===== src/rtl/response_transmitter_pkg.sv =====
// response_transmitter_pkg: transmitter FSM encoding and shared UART defaults
package response_transmitter_pkg;
  typedef enum logic [1:0] {IDLE, START, DATA, STOP} tx_state_t;
  localparam int DEFAULT_BAUD_RATE = 115200;
  localparam int DEFAULT_FIFO_DEPTH = 16;
endpackage


===== src/rtl/byte_fifo.sv =====
// byte_fifo: single-clock byte buffer with registered full/empty and sticky overflow
module byte_fifo #(
  parameter int DEPTH = 16
) (
  input  logic       clk,
  input  logic       reset,
  input  logic       push,
  input  logic       pop,
  input  logic [7:0] din,
  output logic [7:0] dout,
  output logic       full,
  output logic       empty,
  output logic       overflow
);
  localparam int AW = $clog2(DEPTH);
  if (DEPTH < 2 || (DEPTH & (DEPTH - 1)) != 0) begin : g_bad_depth
    $error("byte_fifo DEPTH must be a power of two >= 2");
  end
  logic [7:0] mem [DEPTH];
  logic [AW-1:0] wr_ptr, rd_ptr;
  logic [AW:0] count, count_n;
  logic accept;
  // a pop in the same cycle frees the slot a full-buffer write needs
  assign accept = push && (!full || pop);
  assign count_n = count + (AW+1)'(accept) - (AW+1)'(pop);
  assign dout = mem[rd_ptr];
  always_ff @(posedge clk)
    if (reset && accept) mem[wr_ptr] <= din;
  always_ff @(posedge clk) begin
    if (!reset) begin
      wr_ptr <= '0;
      rd_ptr <= '0;
      count <= '0;
      full <= 1'b0;
      empty <= 1'b1;
      overflow <= 1'b0;
    end else begin
      if (accept) wr_ptr <= wr_ptr + AW'(1);
      if (pop) rd_ptr <= rd_ptr + AW'(1);
      count <= count_n;
      full <= count_n == (AW+1)'(DEPTH);
      empty <= count_n == '0;
      if (push && !accept) overflow <= 1'b1;
    end
  end
endmodule


===== src/rtl/response_transmitter.sv =====
// response_transmitter: buffered 8N1 UART transmitter for interpreter responses
module response_transmitter
  import response_transmitter_pkg::*;
#(
  parameter int CLK_FREQ = 25000000,
  parameter int BAUD_RATE = DEFAULT_BAUD_RATE,
  parameter int FIFO_DEPTH = DEFAULT_FIFO_DEPTH
) (
  input  logic       clk,
  input  logic       reset,
  input  logic       write_uart,
  input  logic [7:0] uart_out,
  output logic       tx,
  output logic       busy,
  output logic       fifo_full,
  output logic       fifo_empty,
  output logic       overflow
);
  localparam int CLKS_PER_BIT = CLK_FREQ / BAUD_RATE;
  localparam int BW = CLKS_PER_BIT > 2 ? $clog2(CLKS_PER_BIT) : 1;
  localparam logic [BW-1:0] LAST = BW'(CLKS_PER_BIT - 1);
  if (CLKS_PER_BIT < 2) begin : g_bad_baud
    $error("CLK_FREQ/BAUD_RATE must be at least 2");
  end
  tx_state_t state, state_n;
  logic [BW-1:0] baud, baud_n;
  logic [2:0] bit_cnt, bit_n;
  logic [7:0] shift, shift_n, head;
  logic tx_n, pop, bit_end;
  byte_fifo #(.DEPTH(FIFO_DEPTH)) u_fifo (
    .clk(clk),
    .reset(reset),
    .push(write_uart),
    .pop(pop),
    .din(uart_out),
    .dout(head),
    .full(fifo_full),
    .empty(fifo_empty),
    .overflow(overflow)
  );
  assign busy = state != IDLE;
  assign bit_end = baud == LAST;
  always_comb begin
    state_n = state;
    baud_n = bit_end ? '0 : baud + BW'(1);
    bit_n = bit_cnt;
    shift_n = shift;
    tx_n = tx;
    pop = 1'b0;
    case (state)
      IDLE: begin
        baud_n = '0;
        if (!fifo_empty) begin
          pop = 1'b1;
          shift_n = head;
          tx_n = 1'b0;
          state_n = START;
        end
      end
      START: if (bit_end) begin
        state_n = DATA;
        bit_n = '0;
        tx_n = shift[0];
      end
      DATA: if (bit_end) begin
        // tx is preloaded with the next bit so the line changes on the bit boundary
        if (bit_cnt == 3'd7) begin
          state_n = STOP;
          tx_n = 1'b1;
        end else begin
          bit_n = bit_cnt + 3'd1;
          shift_n = shift >> 1;
          tx_n = shift[1];
        end
      end
      STOP: if (bit_end) state_n = IDLE;
    endcase
  end
  always_ff @(posedge clk) begin
    if (!reset) begin
      state <= IDLE;
      baud <= '0;
      bit_cnt <= '0;
      shift <= '0;
      tx <= 1'b1;
    end else begin
      state <= state_n;
      baud <= baud_n;
      bit_cnt <= bit_n;
      shift <= shift_n;
      tx <= tx_n;
    end
  end
endmodule


===== config.mk =====
export PLATFORM = asap7
export DESIGN_NAME = response_transmitter
export DESIGN_NICKNAME = d
export VERILOG_FILES = /design/src/rtl/response_transmitter_pkg.sv /design/src/rtl/byte_fifo.sv /design/src/rtl/response_transmitter.sv
export SDC_FILE = /design/constraint.sdc
export NUM_CORES = 1
export LEC_CHECK = 0
export BUFFER_PORTS_ARGS = -buffer_cell BUFx2_ASAP7_75t_R
export CAP_MARGIN = 10
export CORE_UTILIZATION = 65
export CORNER = TC
export CTS_CLUSTER_DIAMETER = 25
export DETAILED_ROUTE_END_ITERATION = 10
export PLACE_DENSITY_LB_ADDON = 0.12
export SETUP_SLACK_MARGIN = 40.0
export SLEW_MARGIN = 20
export SYNTH_ARGS = -nofsm -noshare
export SYNTH_HDL_FRONTEND = slang
export SYNTH_HIERARCHICAL = 1
export SYNTH_MINIMUM_KEEP_SIZE = 0
export SYNTH_SLANG_ARGS = --single-unit

===== constraint.sdc =====
# times in ps, capacitances in fF
create_clock -name clk -period 1005 [get_ports clk]
set_input_delay 100.5 -clock clk [delete_from_list [all_inputs] [get_ports clk]]
set_output_delay 100.5 -clock clk [all_outputs]
set_load 0.5 [all_outputs]

# Yosys cells after proc, flatten, opt, wreduce, memory -nomap -nowiden
# Memories as Yosys holds them, arrays and structs flattened. A register that Yosys moved wholly into a read port is not among the register bits.
# Index checks and enable logic that the tools add are counted.
dict set report op_classes {
  n_addsub 6
  n_eq_ne 12
  mux 25
  n_bitwise 1
  n_reduce_logical 17
}
# operator count
set ops {}
lappend ops {{$mux W8} 3}
lappend ops {{$pmux W8 S2} 1}
lappend ops {{$ne A2 B2 Y1 const B} 6}
lappend ops {{$reduce_and A4 Y1} 3}
lappend ops {{$mux W2} 5}
lappend ops {{$mux W3} 3}
lappend ops {{$add A4 B1 Y4 const B} 2}
lappend ops {{$add A8 B1 Y8 const B} 1}
lappend ops {{$eq A8 B8 Y1 const B} 1}
lappend ops {{$mux W1} 8}
lappend ops {{$mux W4} 2}
lappend ops {{$pmux W2 S4} 1}
lappend ops {{$pmux W3 S2} 1}
lappend ops {{$reduce_bool A2 Y1} 3}
lappend ops {{$add A5 B1 Y5} 1}
lappend ops {{$eq A5 B5 Y1 const B} 1}
lappend ops {{$logic_not A5 Y1} 1}
lappend ops {{$reduce_and A5 Y1} 1}
lappend ops {{$sub A5 B1 Y5} 1}
lappend ops {{$eq A2 B2 Y1 const B} 2}
lappend ops {{$add A3 B1 Y3 const B} 1}
lappend ops {{$eq A3 B3 Y1 const B} 1}
lappend ops {{$logic_and A1 B1 Y1} 3}
lappend ops {{$pmux W1 S3} 1}
lappend ops {{7 further kinds} 8}
dict set report word_totals {
  ff_bits 38
  ram_bits 128
  memories 1
}
# memory depth word_bits rd rd_clocked_by_memory_dff wr line_no
set memory_table {}
lappend memory_table {u_fifo.mem 16 8 1 1 1 byte_fifo.sv:19} ;# logic [7:0] mem [DEPTH];

# Longest topological paths before layout
# Gate-level depths: netlist (run 1).
dict set report logic_depth {
  word_depth 7
  mapped_depth 13
  ltp_nobuf 12
}

# Cells and area by module
# Netlist (run 1), hierarchy kept.
# module n_inst cells_per_inst area_each_um2 seq_area_each_um2
set modules_own_cells {}
lappend modules_own_cells {byte_fifo 1 802 101.870 43.157}
lappend modules_own_cells {response_transmitter 1 131 16.505 6.415}

# Worst setup path before layout (run 1)
# No wires, ideal clock.
dict set report synth_timing {
  kind {register to register}
  from {reg state[0]}
  to {reg u_fifo.full}
  arrival_time_ps 367.7
  required_ps 984.7
  setup_slack_ps 617.0
  stages_incl_launch_ff 14
  n_path_buf 1
  synth_period_minus_slack_ps 388.0
  cell_sequence {DFFHQNx1 NAND2x1 OR2x4 INVx1 BUFx6f AND2x2 OAI21x1 FAx1 INVx1 OR4x1 AO21x1 AND2x2 INVx1 AND3x1}
}
dict set report synth_between {
  elab_chain_cells 7
}
# element line_no
set synth_rtl {}
lappend synth_rtl {{start, declared} response_transmitter.sv:25} ;# tx_state_t state, state_n;
lappend synth_rtl {{start signal, assigned} response_transmitter.sv:87} ;# state <= state_n;
lappend synth_rtl {{$logic_not A2 Y1 (*)} response_transmitter.sv:50} ;# case (state)
lappend synth_rtl {{$mux W1 (*)} response_transmitter.sv:50}
lappend synth_rtl {{named net pop} response_transmitter.sv:29} ;# logic tx_n, pop, bit_end;
lappend synth_rtl {{$logic_or A1 B1 Y1} byte_fifo.sv:24} ;# assign accept = push && (!full || pop);
lappend synth_rtl {{$logic_and A1 B1 Y1} byte_fifo.sv:24}
lappend synth_rtl {{$add A5 B1 Y5} byte_fifo.sv:25} ;# assign count_n = count + (AW+1)'(accept) - (AW+1)'(pop);
lappend synth_rtl {{$sub A5 B1 Y5 (*)} byte_fifo.sv:25}
lappend synth_rtl {{$eq A5 B5 Y1 (*)} byte_fifo.sv:41} ;# full <= count_n == (AW+1)'(DEPTH);
lappend synth_rtl {{end signal, assigned} byte_fifo.sv:41}
lappend synth_rtl {{end, declared} byte_fifo.sv:11} ;# output logic full,
# Mark *: on every way through the listed nets, which the timed path passes. The rest lies on a longest branch.
# A chain may end at the register's enable or synchronous reset.

# Worst setup path after layout (run 1)
dict set report layout_timing {
  from {reg state[0]}
  to {mem u_fifo.mem[5][0]}
}
dict set report layout_between {
  elab_chain_cells 7
}
# element line_no
set layout_rtl {}
lappend layout_rtl {{$logic_not A2 Y1} response_transmitter.sv:50}
lappend layout_rtl {{$mux W1} response_transmitter.sv:50}
lappend layout_rtl {{named net pop} response_transmitter.sv:29}
lappend layout_rtl {{$logic_or A1 B1 Y1} byte_fifo.sv:24}
lappend layout_rtl {{$logic_and A1 B1 Y1} byte_fifo.sv:24}
lappend layout_rtl {{$logic_and A1 B1 Y1} byte_fifo.sv:28} ;# if (reset && accept) mem[wr_ptr] <= din;
lappend layout_rtl {{$mux W1} byte_fifo.sv:28}
lappend layout_rtl {{$mux W1 (not written as such)} byte_fifo.sv:28}
lappend layout_rtl {{end, declared} byte_fifo.sv:19}
# The timed path passes the listed nets, and every way through them passes these cells.

==> results of run 1 <==
worst paths after layout:
kind                                                  from                             to  slack, ps  depth (start not counted)
worst max-delay path                 state[0]$_SDFFE_PN0P_     u_fifo/mem[5][0]$_DFFE_PP_        490                          8
worst min-delay path                            write_uart  u_fifo/wr_ptr[0]$_SDFFE_PN0P_         60                          4
worst max register to register       state[0]$_SDFFE_PN0P_     u_fifo/mem[5][0]$_DFFE_PP_        490                          8
worst min register to register  u_fifo/mem[7][3]$_DFFE_PP_     u_fifo/mem[7][3]$_DFFE_PP_         67                          2
critical path: stages (launching register included):
cell and delay, ps:
DFFHQNx1 100, NAND2x1 25, OR2x4 46, INVx1 44, OA211x2 48, AND3x1 88
AND3x1 95, NOR2x1 25, AO21x1 27
metrics by stage:
step,std cells,instance area (µm²),utilization [%]
after detailed placement,987,117,65.5
final,1019,124,69.5
after CTS,1019,124,69.5
after global placement,987,117,65.5
after floorplan,933,118,-
after global routing,1019,124,69.5
per-layer routing:
metal,vias to the layer above,global-route usage (%)
M7,-,0
M6,0,0
M5,0,1.97
M4,32,2.45
M3,367,23.5
M2,4233,23.6
M1,3069,-
power groups by stage:
stage               Sequential [mW]  Combinational (mW)  Clock, mW
floorplan                     0.285               0.216          0
global placement              0.294               0.224          0
detailed placement            0.294               0.226          0
CTS                           0.287               0.227      0.208
global route                  0.289               0.237      0.213
finish                        0.287               0.228      0.207
sequential cells by signal (all words and copies together), names as in the netlist, named ones only:
name and count:
bit_cnt 3, u_fifo/full 1, baud 8, u_fifo/empty 1, u_fifo/mem 128, tx 1
u_fifo/overflow 1, shift 8, u_fifo/rd_ptr 4, u_fifo/wr_ptr 4, state 2, u_fifo/count 5
cells in the final DEF (no fill, tap or decap), types with 15 or more instances in the layout:
cell,count
NAND2x1,101
OAI21x1,15
DFFHQNx1,169
BUFx2,16
OR3x1,26
AND3x1,37
OA21x2,61
AND2x2,16
NOR2x1,87
BUFx10,18
INVx1,96
OA211x2,69
AO21x1,131
cell type report:
cell class	instances	area [µm²]
Multi-Input combinational cell	603	58.5
Fill cell	920	54.2
Sequential cell	170	49.6
Clock buffer	24	5.60
Inverter	98	4.32
Tap cell	98	2.86
Clock inverter	8	1.50
Timing Repair Buffer	18	1.36
cells in the mapped netlist:
cell type | n | share of area (%)
OR5x1 | 2 | 0.20
AO31x2 | 1 | 0.20
AO221x1 | 8 | 0.99
AND4x2 | 1 | 0.099
OA211x2 | 69 | 6.8
OR4x1 | 5 | 0.43
AND4x1 | 1 | 0.086
BUFx6f | 11 | 1.4
BUFx2 | 38 | 2.3
AND5x1 | 1 | 0.099
AND3x2 | 2 | 0.17
OR2x2 | 11 | 0.81
BUFx12f | 3 | 0.67
INVx2 | 2 | 0.099
AO21x2 | 6 | 0.52
AO21x1 | 131 | 9.7
XNOR2x2 | 7 | 0.95
DFFHQNx1 | 170 | 42
NOR2x1 | 87 | 6.4
OR3x1 | 26 | 1.9
OA21x2 | 61 | 5.3
AND3x1 | 37 | 2.7
INVx1 | 96 | 3.5
NAND2x1 | 101 | 7.5
OAI21x1 | 15 | 1.5
AND2x2 | 16 | 1.2
OR2x4 | 1 | 0.099
AND2x4 | 6 | 0.74
OR4x2 | 2 | 0.20
BUFx3 | 10 | 0.74
FAx1 | 1 | 0.17
XOR2x2 | 3 | 0.41
NAND3x1 | 2 | 0.27
logic make-up (layout without fill, tap and decap cells):
group                    after synthesis  in the layout
AO/OA/AOI/OAI                        291            291
XOR/XNOR                              10             10
adder cells (fa/ha/maj)                1              1
buffers and inverters                160            148
flip-flops                           170            170
AND/OR/NAND/NOR                      301            301
==> results.ini, run 1 <==
[power]
power.share.clock_pct=28.6
p_per_area_nw_per_um2=5840
power_mw=0.722
seq_power_share_pct=39.8
power.leakage_nw=115
switching_power_mw=0.216
ir_drop_mv=1.89
combPwrFrac_pct=31.6
p_int_mw=0.506
swShare_pct=29.9

[timing]
grt_setup_unrepaired=no
tightest_slew_ps=245
clock_skew_ps=6.39
setup_tns_ps=0
slew-limit-headroom_pct=23.4
hold_ws_ps=59.6
post-route-min-period_ps=515
layout_setup_ws_ps=490
period_share_pct=51.2
maxSlewViolCount=0
setup_viol=0
hold_viol_final=0
clock.fmax_mhz=1940

[cts]
h-tree-depth=4
clockRootBuffer=BUFx4
cts_tree=done
ctsHoldBuffers=0
cts_buffers=17
clockBufferDepth=2
clk_pin_slew_ps=18
insertion_delay_ps=85
postCtsSetupBuffers=0
cts_sinks=170
post_cts_resized=0

[synthesis]
synth_simple_gate_area_share_pct=22.9
ys_types=33
syn_nets=945
mappedNetlistArea_um2=118
yosysWarningCount=33
synth_comb_area_leader=compound AO/OA/AOI/OAI gates
synthXorXnorAreaFrac_pct=1.35
synth_compound_gate_area_share_pct=24.9
syn_area_per_cell_um2=0.127
syn_inst=933
synthAdderAreaFrac_pct=0.172
ys_seq_area_share_pct=41.9
synth_seq_cells=170

[grt]
grt_max_degree=78
grt_first_pass_wirelength_um=3380
grt_pass1_vias=7131
grt_usage_pct=10.7
grt_overflow=0

[placed_design]
dp_hpwl_um=1420
finalWeightedCongestion=0.590
place_ws_ps=507
port-buffer-count=15

[detailed_routing]
firstDrtPassIters=4
vias_per_cell=7.56
route.m3.wl_um=1130
drc=0
wl_m2_um=832
dr.first_iter.drc_count=150
dr.max_layer_used=M5
wl_m4_um=142
via_count=7701
detail-route-antenna-nets=0
wl_per_cell_um=2.08
routed_wl_um=2120

[outcome]
status=completed

[critical_path]
crit_path_max_fanout=20
endpoint_kind=register
cp_data_arrival_time_ps=592
cp.required_ps=1082
crit_type=reg2reg
start_kind=register

[min_path]
hold_path.class=in2reg

[floorplan]
core_um2=178
start_util_pct=66.5
io_pins=16
die_w_um=15.5
rows=49
die-area_um2=240
die_y_um=15.5

[layout]
drive_gt1_share_pct=26.0
area_growth_syn_to_layout_pct=4.48
antenna_cells=0
final_nets=920

[flow_run]
cap_violations=0

Note: power is estimated with default switching activity, not from simulation.
==> run 2, diff against run 1 <==
ABC_AREA = 1   (was default)
CORE_UTILIZATION = 57   (was 65)
clock period = 420 ps   (was 1005 ps; I/O delays follow)
==> run 2 against run 1 <==
Compared with the run above: cell area is 5.8% higher; final cell count is 6.5% higher; fmax is 40% higher; largest power group unchanged; first-iteration DRC count is 12% lower; flip-flop and latch count stayed put; critical path depth stayed put; global-route usage is 1.0 points lower; highest routed layer unchanged; clock power is 110% higher; count of clock-buffer cells in the layout is 2 higher; synthesized cell count is 4.7% higher; power is 110% higher; hold slack worse by 51 ps.
==> results.ini, run 2 <==
[outcome]
status=completed  ; unchanged

[critical_path]
crit_type=reg2reg  ; unchanged
crit_path_max_fanout=16  ; was 20
start_kind=register  ; unchanged
rrSetupSlack_ps=53  ; was 490 ps
r2r_cells=8  ; unchanged
cp_data_arrival_time_ps=437  ; was 592 ps
cp.required_ps=490  ; was 1082 ps
endpoint_kind=register  ; unchanged
r2r_start=state[1]$_SDFFE_PN0P_  ; was state[0]$_SDFFE_PN0P_
r2r-end=u_fifo/mem[3][5]$_DFFE_PP_  ; was u_fifo/mem[5][0]$_DFFE_PP_

[timing]
clock.fmax_mhz=2720  ; was 1940 MHz
setup_viol=0  ; unchanged
slew-limit-headroom_pct=45.2  ; was 23.4%
clock_skew_ps=5.65  ; was 6.39 ps
tightest_slew_ps=175  ; was 245 ps
hold_viol_final=0  ; unchanged
setup_tns_ps=0  ; unchanged
grt_setup_unrepaired=no  ; unchanged
period_share_pct=87.4  ; was 51.2%
maxSlewViolCount=0  ; unchanged
post-route-min-period_ps=367  ; was 515 ps

[grt]
grt_pass1_vias=7032  ; was 7,131
m4_usage_pct=2.21  ; was 2.45%
m2_usage_pct=25.3  ; was 23.6%
grt_first_pass_wirelength_um=3530  ; was 3380 µm
busiest_layer=M2  ; unchanged
grt_util_m3_pct=18.0  ; was 23.5%
grt_overflow=0  ; unchanged
grt_usage_pct=9.67  ; was 10.7%
grt_max_degree=66  ; was 78

[layout]
instances_no_fill=1085  ; was 1,019
top_register=u_fifo/mem  ; unchanged
mostFrequentLayoutCell=NAND2x1  ; was DFFHQNx1
antenna_cells=0  ; unchanged
fin_area_um2=131  ; was 124 µm²
area_growth_syn_to_layout_pct=3.19  ; was 4.48%
final_cell_mix=NAND2x1 (192), DFFHQNx1 (169), OA21x2 (135)  ; was DFFHQNx1 (169), AO21x1 (131), NAND2x1 (101)
largest_registers=u_fifo/mem x128, baud x8, shift x8  ; unchanged
final_util_pct=60.4  ; was 69.5%
seqCellArea_um2=49.6  ; about the same
fillers=1179  ; was 920
largest_reg_flops=128  ; unchanged
drive_gt1_share_pct=26.2  ; was 26.0%
final_nets=976  ; was 920
multi_input_area_um2=65.9  ; was 58.5 µm²

[power]
ir_drop_mv=3.96  ; was 1.89 mV
p_int_mw=1.05  ; was 0.506 mW
power.leakage_nw=125  ; was 115 nW
seq_power_share_pct=40.3  ; was 39.8%
swShare_pct=32.0  ; was 29.9%
p_per_area_nw_per_um2=11800  ; was 5840 nW/µm²
power_mw=1.55  ; was 0.722 mW
switching_power_mw=0.495  ; was 0.216 mW
combPwrFrac_pct=31.2  ; was 31.6%
power.share.clock_pct=28.5  ; was 28.6%

[cts]
cts_buffers=17  ; unchanged
h-tree-depth=4  ; unchanged
cts_sinks=170  ; unchanged
clockBufferDepth=2  ; unchanged
clockRootBuffer=BUFx4  ; unchanged
cts_tree=done  ; unchanged
insertion_delay_ps=85  ; about the same
clk_pin_slew_ps=18  ; about the same

[synthesis]
ys_top_cells_by_count=NAND2x1 (192), DFFHQNx1 (170), OA21x2 (135), AO21x1 (114), INVx1 (69)  ; was DFFHQNx1 (170), AO21x1 (131), NAND2x1 (101), INVx1 (96), NOR2x1 (87)
mappedNetlistArea_um2=127  ; was 118 µm²
synth_seq_cells=170  ; unchanged
syn_area_per_cell_um2=0.130  ; was 0.127 µm²
synth_area_leaders=DFFHQNx1 (39%), NAND2x1 (13%), OA21x2 (11%)  ; was DFFHQNx1 (42%), AO21x1 (9.7%), NAND2x1 (7.5%)
ys_types=26  ; was 33
synth_top_area_share_pct=39.1  ; was 41.9%
synth-main-ff-cell=DFFHQNx1  ; unchanged
synthArstFlopShare_pct=0  ; unchanged
syn_nets=989  ; was 945
syn_inst=977  ; was 933
yosysMostFrequentCell=NAND2x1  ; was DFFHQNx1
yosysWarningCount=33  ; unchanged
yosysTopAreaCell=DFFHQNx1  ; unchanged
ys_seq_area_share_pct=39.1  ; was 41.9%

[flow_run]
cap_violations=0  ; unchanged

[detailed_routing]
firstDrtPassIters=4  ; unchanged
dr.first_iter.drc_count=132  ; was 150
vias_per_cell=7.09  ; was 7.56
via_count=7695  ; was 7,701
drc=0  ; unchanged
detail-route-antenna-nets=0  ; unchanged
wl_per_cell_um=2.01  ; was 2.08 µm
routed_wl_um=2180  ; was 2120 µm

[floorplan]
die_y_um=16.9  ; was 15.5 µm
core_um2=217  ; was 178 µm²
rows=54  ; was 49
start_util_pct=58.6  ; was 66.5%
io_pins=16  ; unchanged
die_w_um=16.9  ; was 15.5 µm
die-area_um2=286  ; was 240 µm²

[placed_design]
dp_hpwl_um=1420  ; about the same
port-buffer-count=15  ; unchanged
dp_cells=1051  ; was 987
finalWeightedCongestion=0.559  ; was 0.590
placed_area_um2=125  ; was 117 µm²

[min_path]
min_from=uart_out[3]  ; was write_uart
hold_path.class=in2reg  ; unchanged
holdPathStages=3  ; was 4
hold_end=u_fifo/mem[7][3]$_DFFE_PP_  ; was u_fifo/wr_ptr[0]$_SDFFE_PN0P_

-- run 2: changes by cell type after synthesis, moves of 27 or more --
cell,before,now
AOI21x1,0,43
INVx1,96,69
NAND2x1,101,192
NOR2x1,87,30
OA211x2,69,0
OA21x2,61,135
OAI21x1,15,51
-- run 2: worst max path at each step --
| stage | from | endpoint | depth (start not counted) | slack [ps] |
|---|---|---|---|---|
| finish | state[1]$_SDFFE_PN0P_ | u_fifo/mem[3][5]$_DFFE_PP_ | 8 | 53 |
| floorplan | state[0]$_SDFFE_PN0P_ | u_fifo/full$_SDFF_PN0_ | 14 | 41 |
| CTS | state[0]$_SDFFE_PN0P_ | u_fifo/mem[8][4]$_DFFE_PP_ | 8 | 43 |
| detailed placement | state[1]$_SDFFE_PN0P_ | u_fifo/full$_SDFF_PN0_ | 14 | 43 |
| global route | state[1]$_SDFFE_PN0P_ | u_fifo/mem[3][7]$_DFFE_PP_ | 8 | 41 |
| global placement | state[1]$_SDFFE_PN0P_ | u_fifo/full$_SDFF_PN0_ | 14 | 48 |
-- run 2: final cells by class --
class                   count  area share [%]
clock buffers              26            3.87
inverters                  72            2.56
flip-flops and latches    170            37.9
multi-input cells         665            50.3
repair buffers             38            2.50
clock inverters             6           0.435
well taps                 108            2.41
-- run 2: power groups by stage --
stage | Combinational (mW) | Sequential (mW) | Clock [mW]
finish | 0.483 | 0.624 | 0.440
global route | 0.506 | 0.627 | 0.457
CTS | 0.484 | 0.624 | 0.444
detailed placement | 0.482 | 0.640 | 0
global placement | 0.480 | 0.640 | 0
floorplan | 0.440 | 0.634 | 0
-- run 2: what timing repair did --
action | CTS | global route
resized for setup | 0 | 4
setup buffers | 0 | 1
hold buffers | 1 | 0
hold endpoints to repair | 1 | 0
endpoints found under the setup margin | 0 | 50
-- run 2: stage by stage --
step,hold WS (ps),setup slack (ps)
after floorplan,46.5,40.6
after global placement,50.9,48.0
after detailed placement,51.2,43.2
final,8.29,52.8
after global routing,4.33,40.9
after CTS,4.76,43.0
-- run 2: kinds of logic after synthesis --
kind of cell	after synthesis	share of synthesized area, %
AO/OA/AOI/OAI	343	27.4
adder cells (fa/ha/maj)	1	0.161
AND/OR/NAND/NOR	317	23.8
buffers and inverters	142	9.06
XOR/XNOR	4	0.506
flip-flops	170	39.1
-- run 2: worst max-delay path: stages (launching register included) --
cell      delay [ps]
DFFHQNx1          73
NAND2x2           18
NOR2x2            16
BUFx3             31
OA21x2            39
NAND2x2           30
OR3x1             84
NAND2x1           28
OA21x2            25
-- run 2: routing by layer --
layer | wire (µm) | part of all wire (%) | vias up
M7 | 0 | 0 | -
M6 | 0 | 0 | 0
M5 | 26 | 1.2 | 0
M4 | 134 | 6.1 | 24
M3 | 1010 | 46 | 264
M2 | 1010 | 46 | 4230
M1 | - | - | 3177
==> run 3, diff against run 2 <==
MAX_ROUTING_LAYER = M5   (was default)
==> run 3 against run 2 <==
Compared with the run above: combinational power about the same; clock skew increased by 0.27 ps; fmax increased by 0.95%; hold slack got worse by 0.49 ps; sequential power about the same; largest cell class unchanged; worst setup slack improved by 3.4 ps; critical path depth unchanged; die area unchanged; critical endpoint is now u_fifo/mem[13][7]$_DFFE_PP_; power increased by 4.8%; routed wire length increased by 0.78%; flip-flop and latch count unchanged; global-route usage increased by 2.9 points.
==> results.ini, run 3 (synthesized netlist as in run 2, its figures left out) <==
[detailed_routing]
wl_per_cell_um=2.02  ; was 2.01 µm
firstDrtPassIters=4  ; unchanged
route.m3.wl_um=1010  ; about the same
vias_per_cell=7.10  ; was 7.09
wl_m4_um=119  ; was 134 µm
wl_m2_um=1040  ; was 1010 µm
drc=0  ; unchanged
routed_wl_um=2200  ; was 2180 µm
dr.first_iter.drc_count=171  ; was 132
detail-route-antenna-nets=0  ; unchanged
via_count=7741  ; was 7,695

[power]
seq_power_share_pct=38.4  ; was 40.3%
combPwrFrac_pct=29.9  ; was 31.2%
swShare_pct=30.9  ; was 32.0%
power.share.clock_pct=31.7  ; was 28.5%
p_per_area_nw_per_um2=12200  ; was 11,800 nW/µm²
switching_power_mw=0.502  ; was 0.495 mW
p_int_mw=1.12  ; was 1.05 mW
ir_drop_mv=4.56  ; was 3.96 mV
power.leakage_nw=127  ; was 125 nW

[timing]
maxSlewViolCount=0  ; unchanged
tightest_slew_ps=179  ; was 175 ps
slew-limit-headroom_pct=43.9  ; was 45.2%
hold_viol_final=0  ; unchanged
layout_setup_ws_ps=56.3  ; was 52.8 ps
post-route-min-period_ps=364  ; was 367 ps
setup_viol=0  ; unchanged
clock_skew_ps=5.92  ; was 5.65 ps
clock.fmax_mhz=2750  ; was 2720 MHz
setup_tns_ps=0  ; unchanged
period_share_pct=86.6  ; was 87.4%
grt_setup_unrepaired=no  ; unchanged

[placed_design]
dp_cells=1054  ; was 1,051
finalWeightedCongestion=0.581  ; was 0.559
place_ws_ps=42.6  ; was 43.2 ps
placed_area_um2=125  ; about the same
port-buffer-count=15  ; unchanged
dp_hpwl_um=1420  ; about the same

[layout]
antenna_cells=0  ; unchanged
final_cell_mix=NAND2x1 (192), DFFHQNx1 (169), OA21x2 (135)  ; unchanged
final_nets=981  ; was 976
instances_no_fill=1090  ; was 1,085
drive_gt1_share_pct=26.6  ; was 26.2%
top_register=u_fifo/mem  ; unchanged
fin_area_um2=133  ; was 131 µm²
area_growth_syn_to_layout_pct=4.67  ; was 3.19%
largest_reg_flops=128  ; unchanged
mostFrequentLayoutCell=NAND2x1  ; unchanged
largest_registers=u_fifo/mem x128, baud x8, shift x8  ; unchanged

[floorplan]
core_um2=217  ; unchanged
rows=54  ; unchanged
die_w_um=16.9  ; unchanged
die-area_um2=286  ; unchanged
start_util_pct=58.6  ; unchanged
die_y_um=16.9  ; unchanged
io_pins=16  ; unchanged

[critical_path]
r2r_cells=8  ; unchanged
cp_data_arrival_time_ps=434  ; was 437 ps
crit_path_max_fanout=15  ; was 16
crit_type=reg2reg  ; unchanged
path_depth=8  ; unchanged
endpoint_kind=register  ; unchanged
cpLargestDelayFamily=simple AND/OR/NAND/NOR gates  ; unchanged
crit_buf_inv=1  ; unchanged
critPathSlowestCell=OR3x1  ; unchanged
path_cells=NAND2x2, NOR2x2, BUFx3, OA21x2, NAND2x2, OR3x1, NAND2x1, OA21x2  ; unchanged
cp.required_ps=491  ; was 490 ps
start_kind=register  ; unchanged
slowest_delay_ps=82  ; was 84 ps

[cts]
clk_pin_slew_ps=17  ; was 18 ps
clockBufferDepth=2  ; unchanged
h-tree-depth=4  ; unchanged
clockRootBuffer=BUFx4  ; unchanged
cts_sinks=170  ; unchanged
insertion_delay_ps=86  ; was 85 ps
cts_tree=done  ; unchanged
cts_buffers=17  ; unchanged

[min_path]
holdPathStages=2  ; was 3
hold_path.class=in2reg  ; unchanged

[flow_run]
cap_violations=0  ; unchanged

[grt]
grt_max_degree=66  ; unchanged
grt_pass1_vias=7021  ; was 7,032
grt_usage_pct=12.6  ; was 9.67%
grt_overflow=0  ; unchanged
grt_first_pass_wirelength_um=3530  ; about the same

[outcome]
status=completed  ; unchanged

-- run 3: area by class of cell --
type | count | area, µm²
Clock inverter | 5 | 0.962
Inverter | 72 | 3.37
Clock buffer | 27 | 6.23
Tap cell | 108 | 3.15
Fill cell | 1200 | 83.8
Sequential cell | 170 | 49.6
Timing Repair Buffer | 43 | 3.59
Multi-Input combinational cell | 665 | 65.8
-- run 3: final timing paths --
check                                                  from                           to  slack [ps]
worst max-delay path                  state[1]$_SDFFE_PN0P_  u_fifo/mem[13][7]$_DFFE_PP_          56
worst min-delay path                            uart_out[5]   u_fifo/mem[2][5]$_DFFE_PP_           8
worst max register to register        state[1]$_SDFFE_PN0P_  u_fifo/mem[13][7]$_DFFE_PP_          56
worst min register to register  u_fifo/mem[15][0]$_DFFE_PP_  u_fifo/mem[15][0]$_DFFE_PP_          51
-- run 3: what timing repair did --
item                                    4_1_cts  5_1_grt
endpoints found under the setup margin        0       34
hold buffers                                  1        0
gates resized for setup                       0        4
hold endpoints to repair                      1        0
setup buffers                                 0        3
-- run 3: power groups by stage --
stage	clock network, mW	registers, mW	logic (mW)
2_1_floorplan	0	0.634	0.440
3_3_place_gp	0	0.641	0.479
3_5_place_dp	0	0.640	0.480
4_1_cts	0.517	0.624	0.482
5_1_grt	0.532	0.626	0.508
6_report	0.514	0.623	0.484
-- run 3: metal layers --
metal | GRT usage, % | share of wire (%)
M6 | - | 0
M3 | 18.0 | 46
M4 | 1.82 | 5.4
M2 | 25.6 | 47
M7 | - | 0
M5 | 2.00 | 1.3
-- run 3: per-stage QoR --
step	utilization, %	hold WS, ps	total power, mW
floorplan	-	46.5	1.07
global route	61.3	3.94	1.67
CTS	61.2	4.18	1.62
detailed placement	57.8	51.3	1.12
finish	61.3	7.80	1.62
global placement	57.8	51.0	1.12
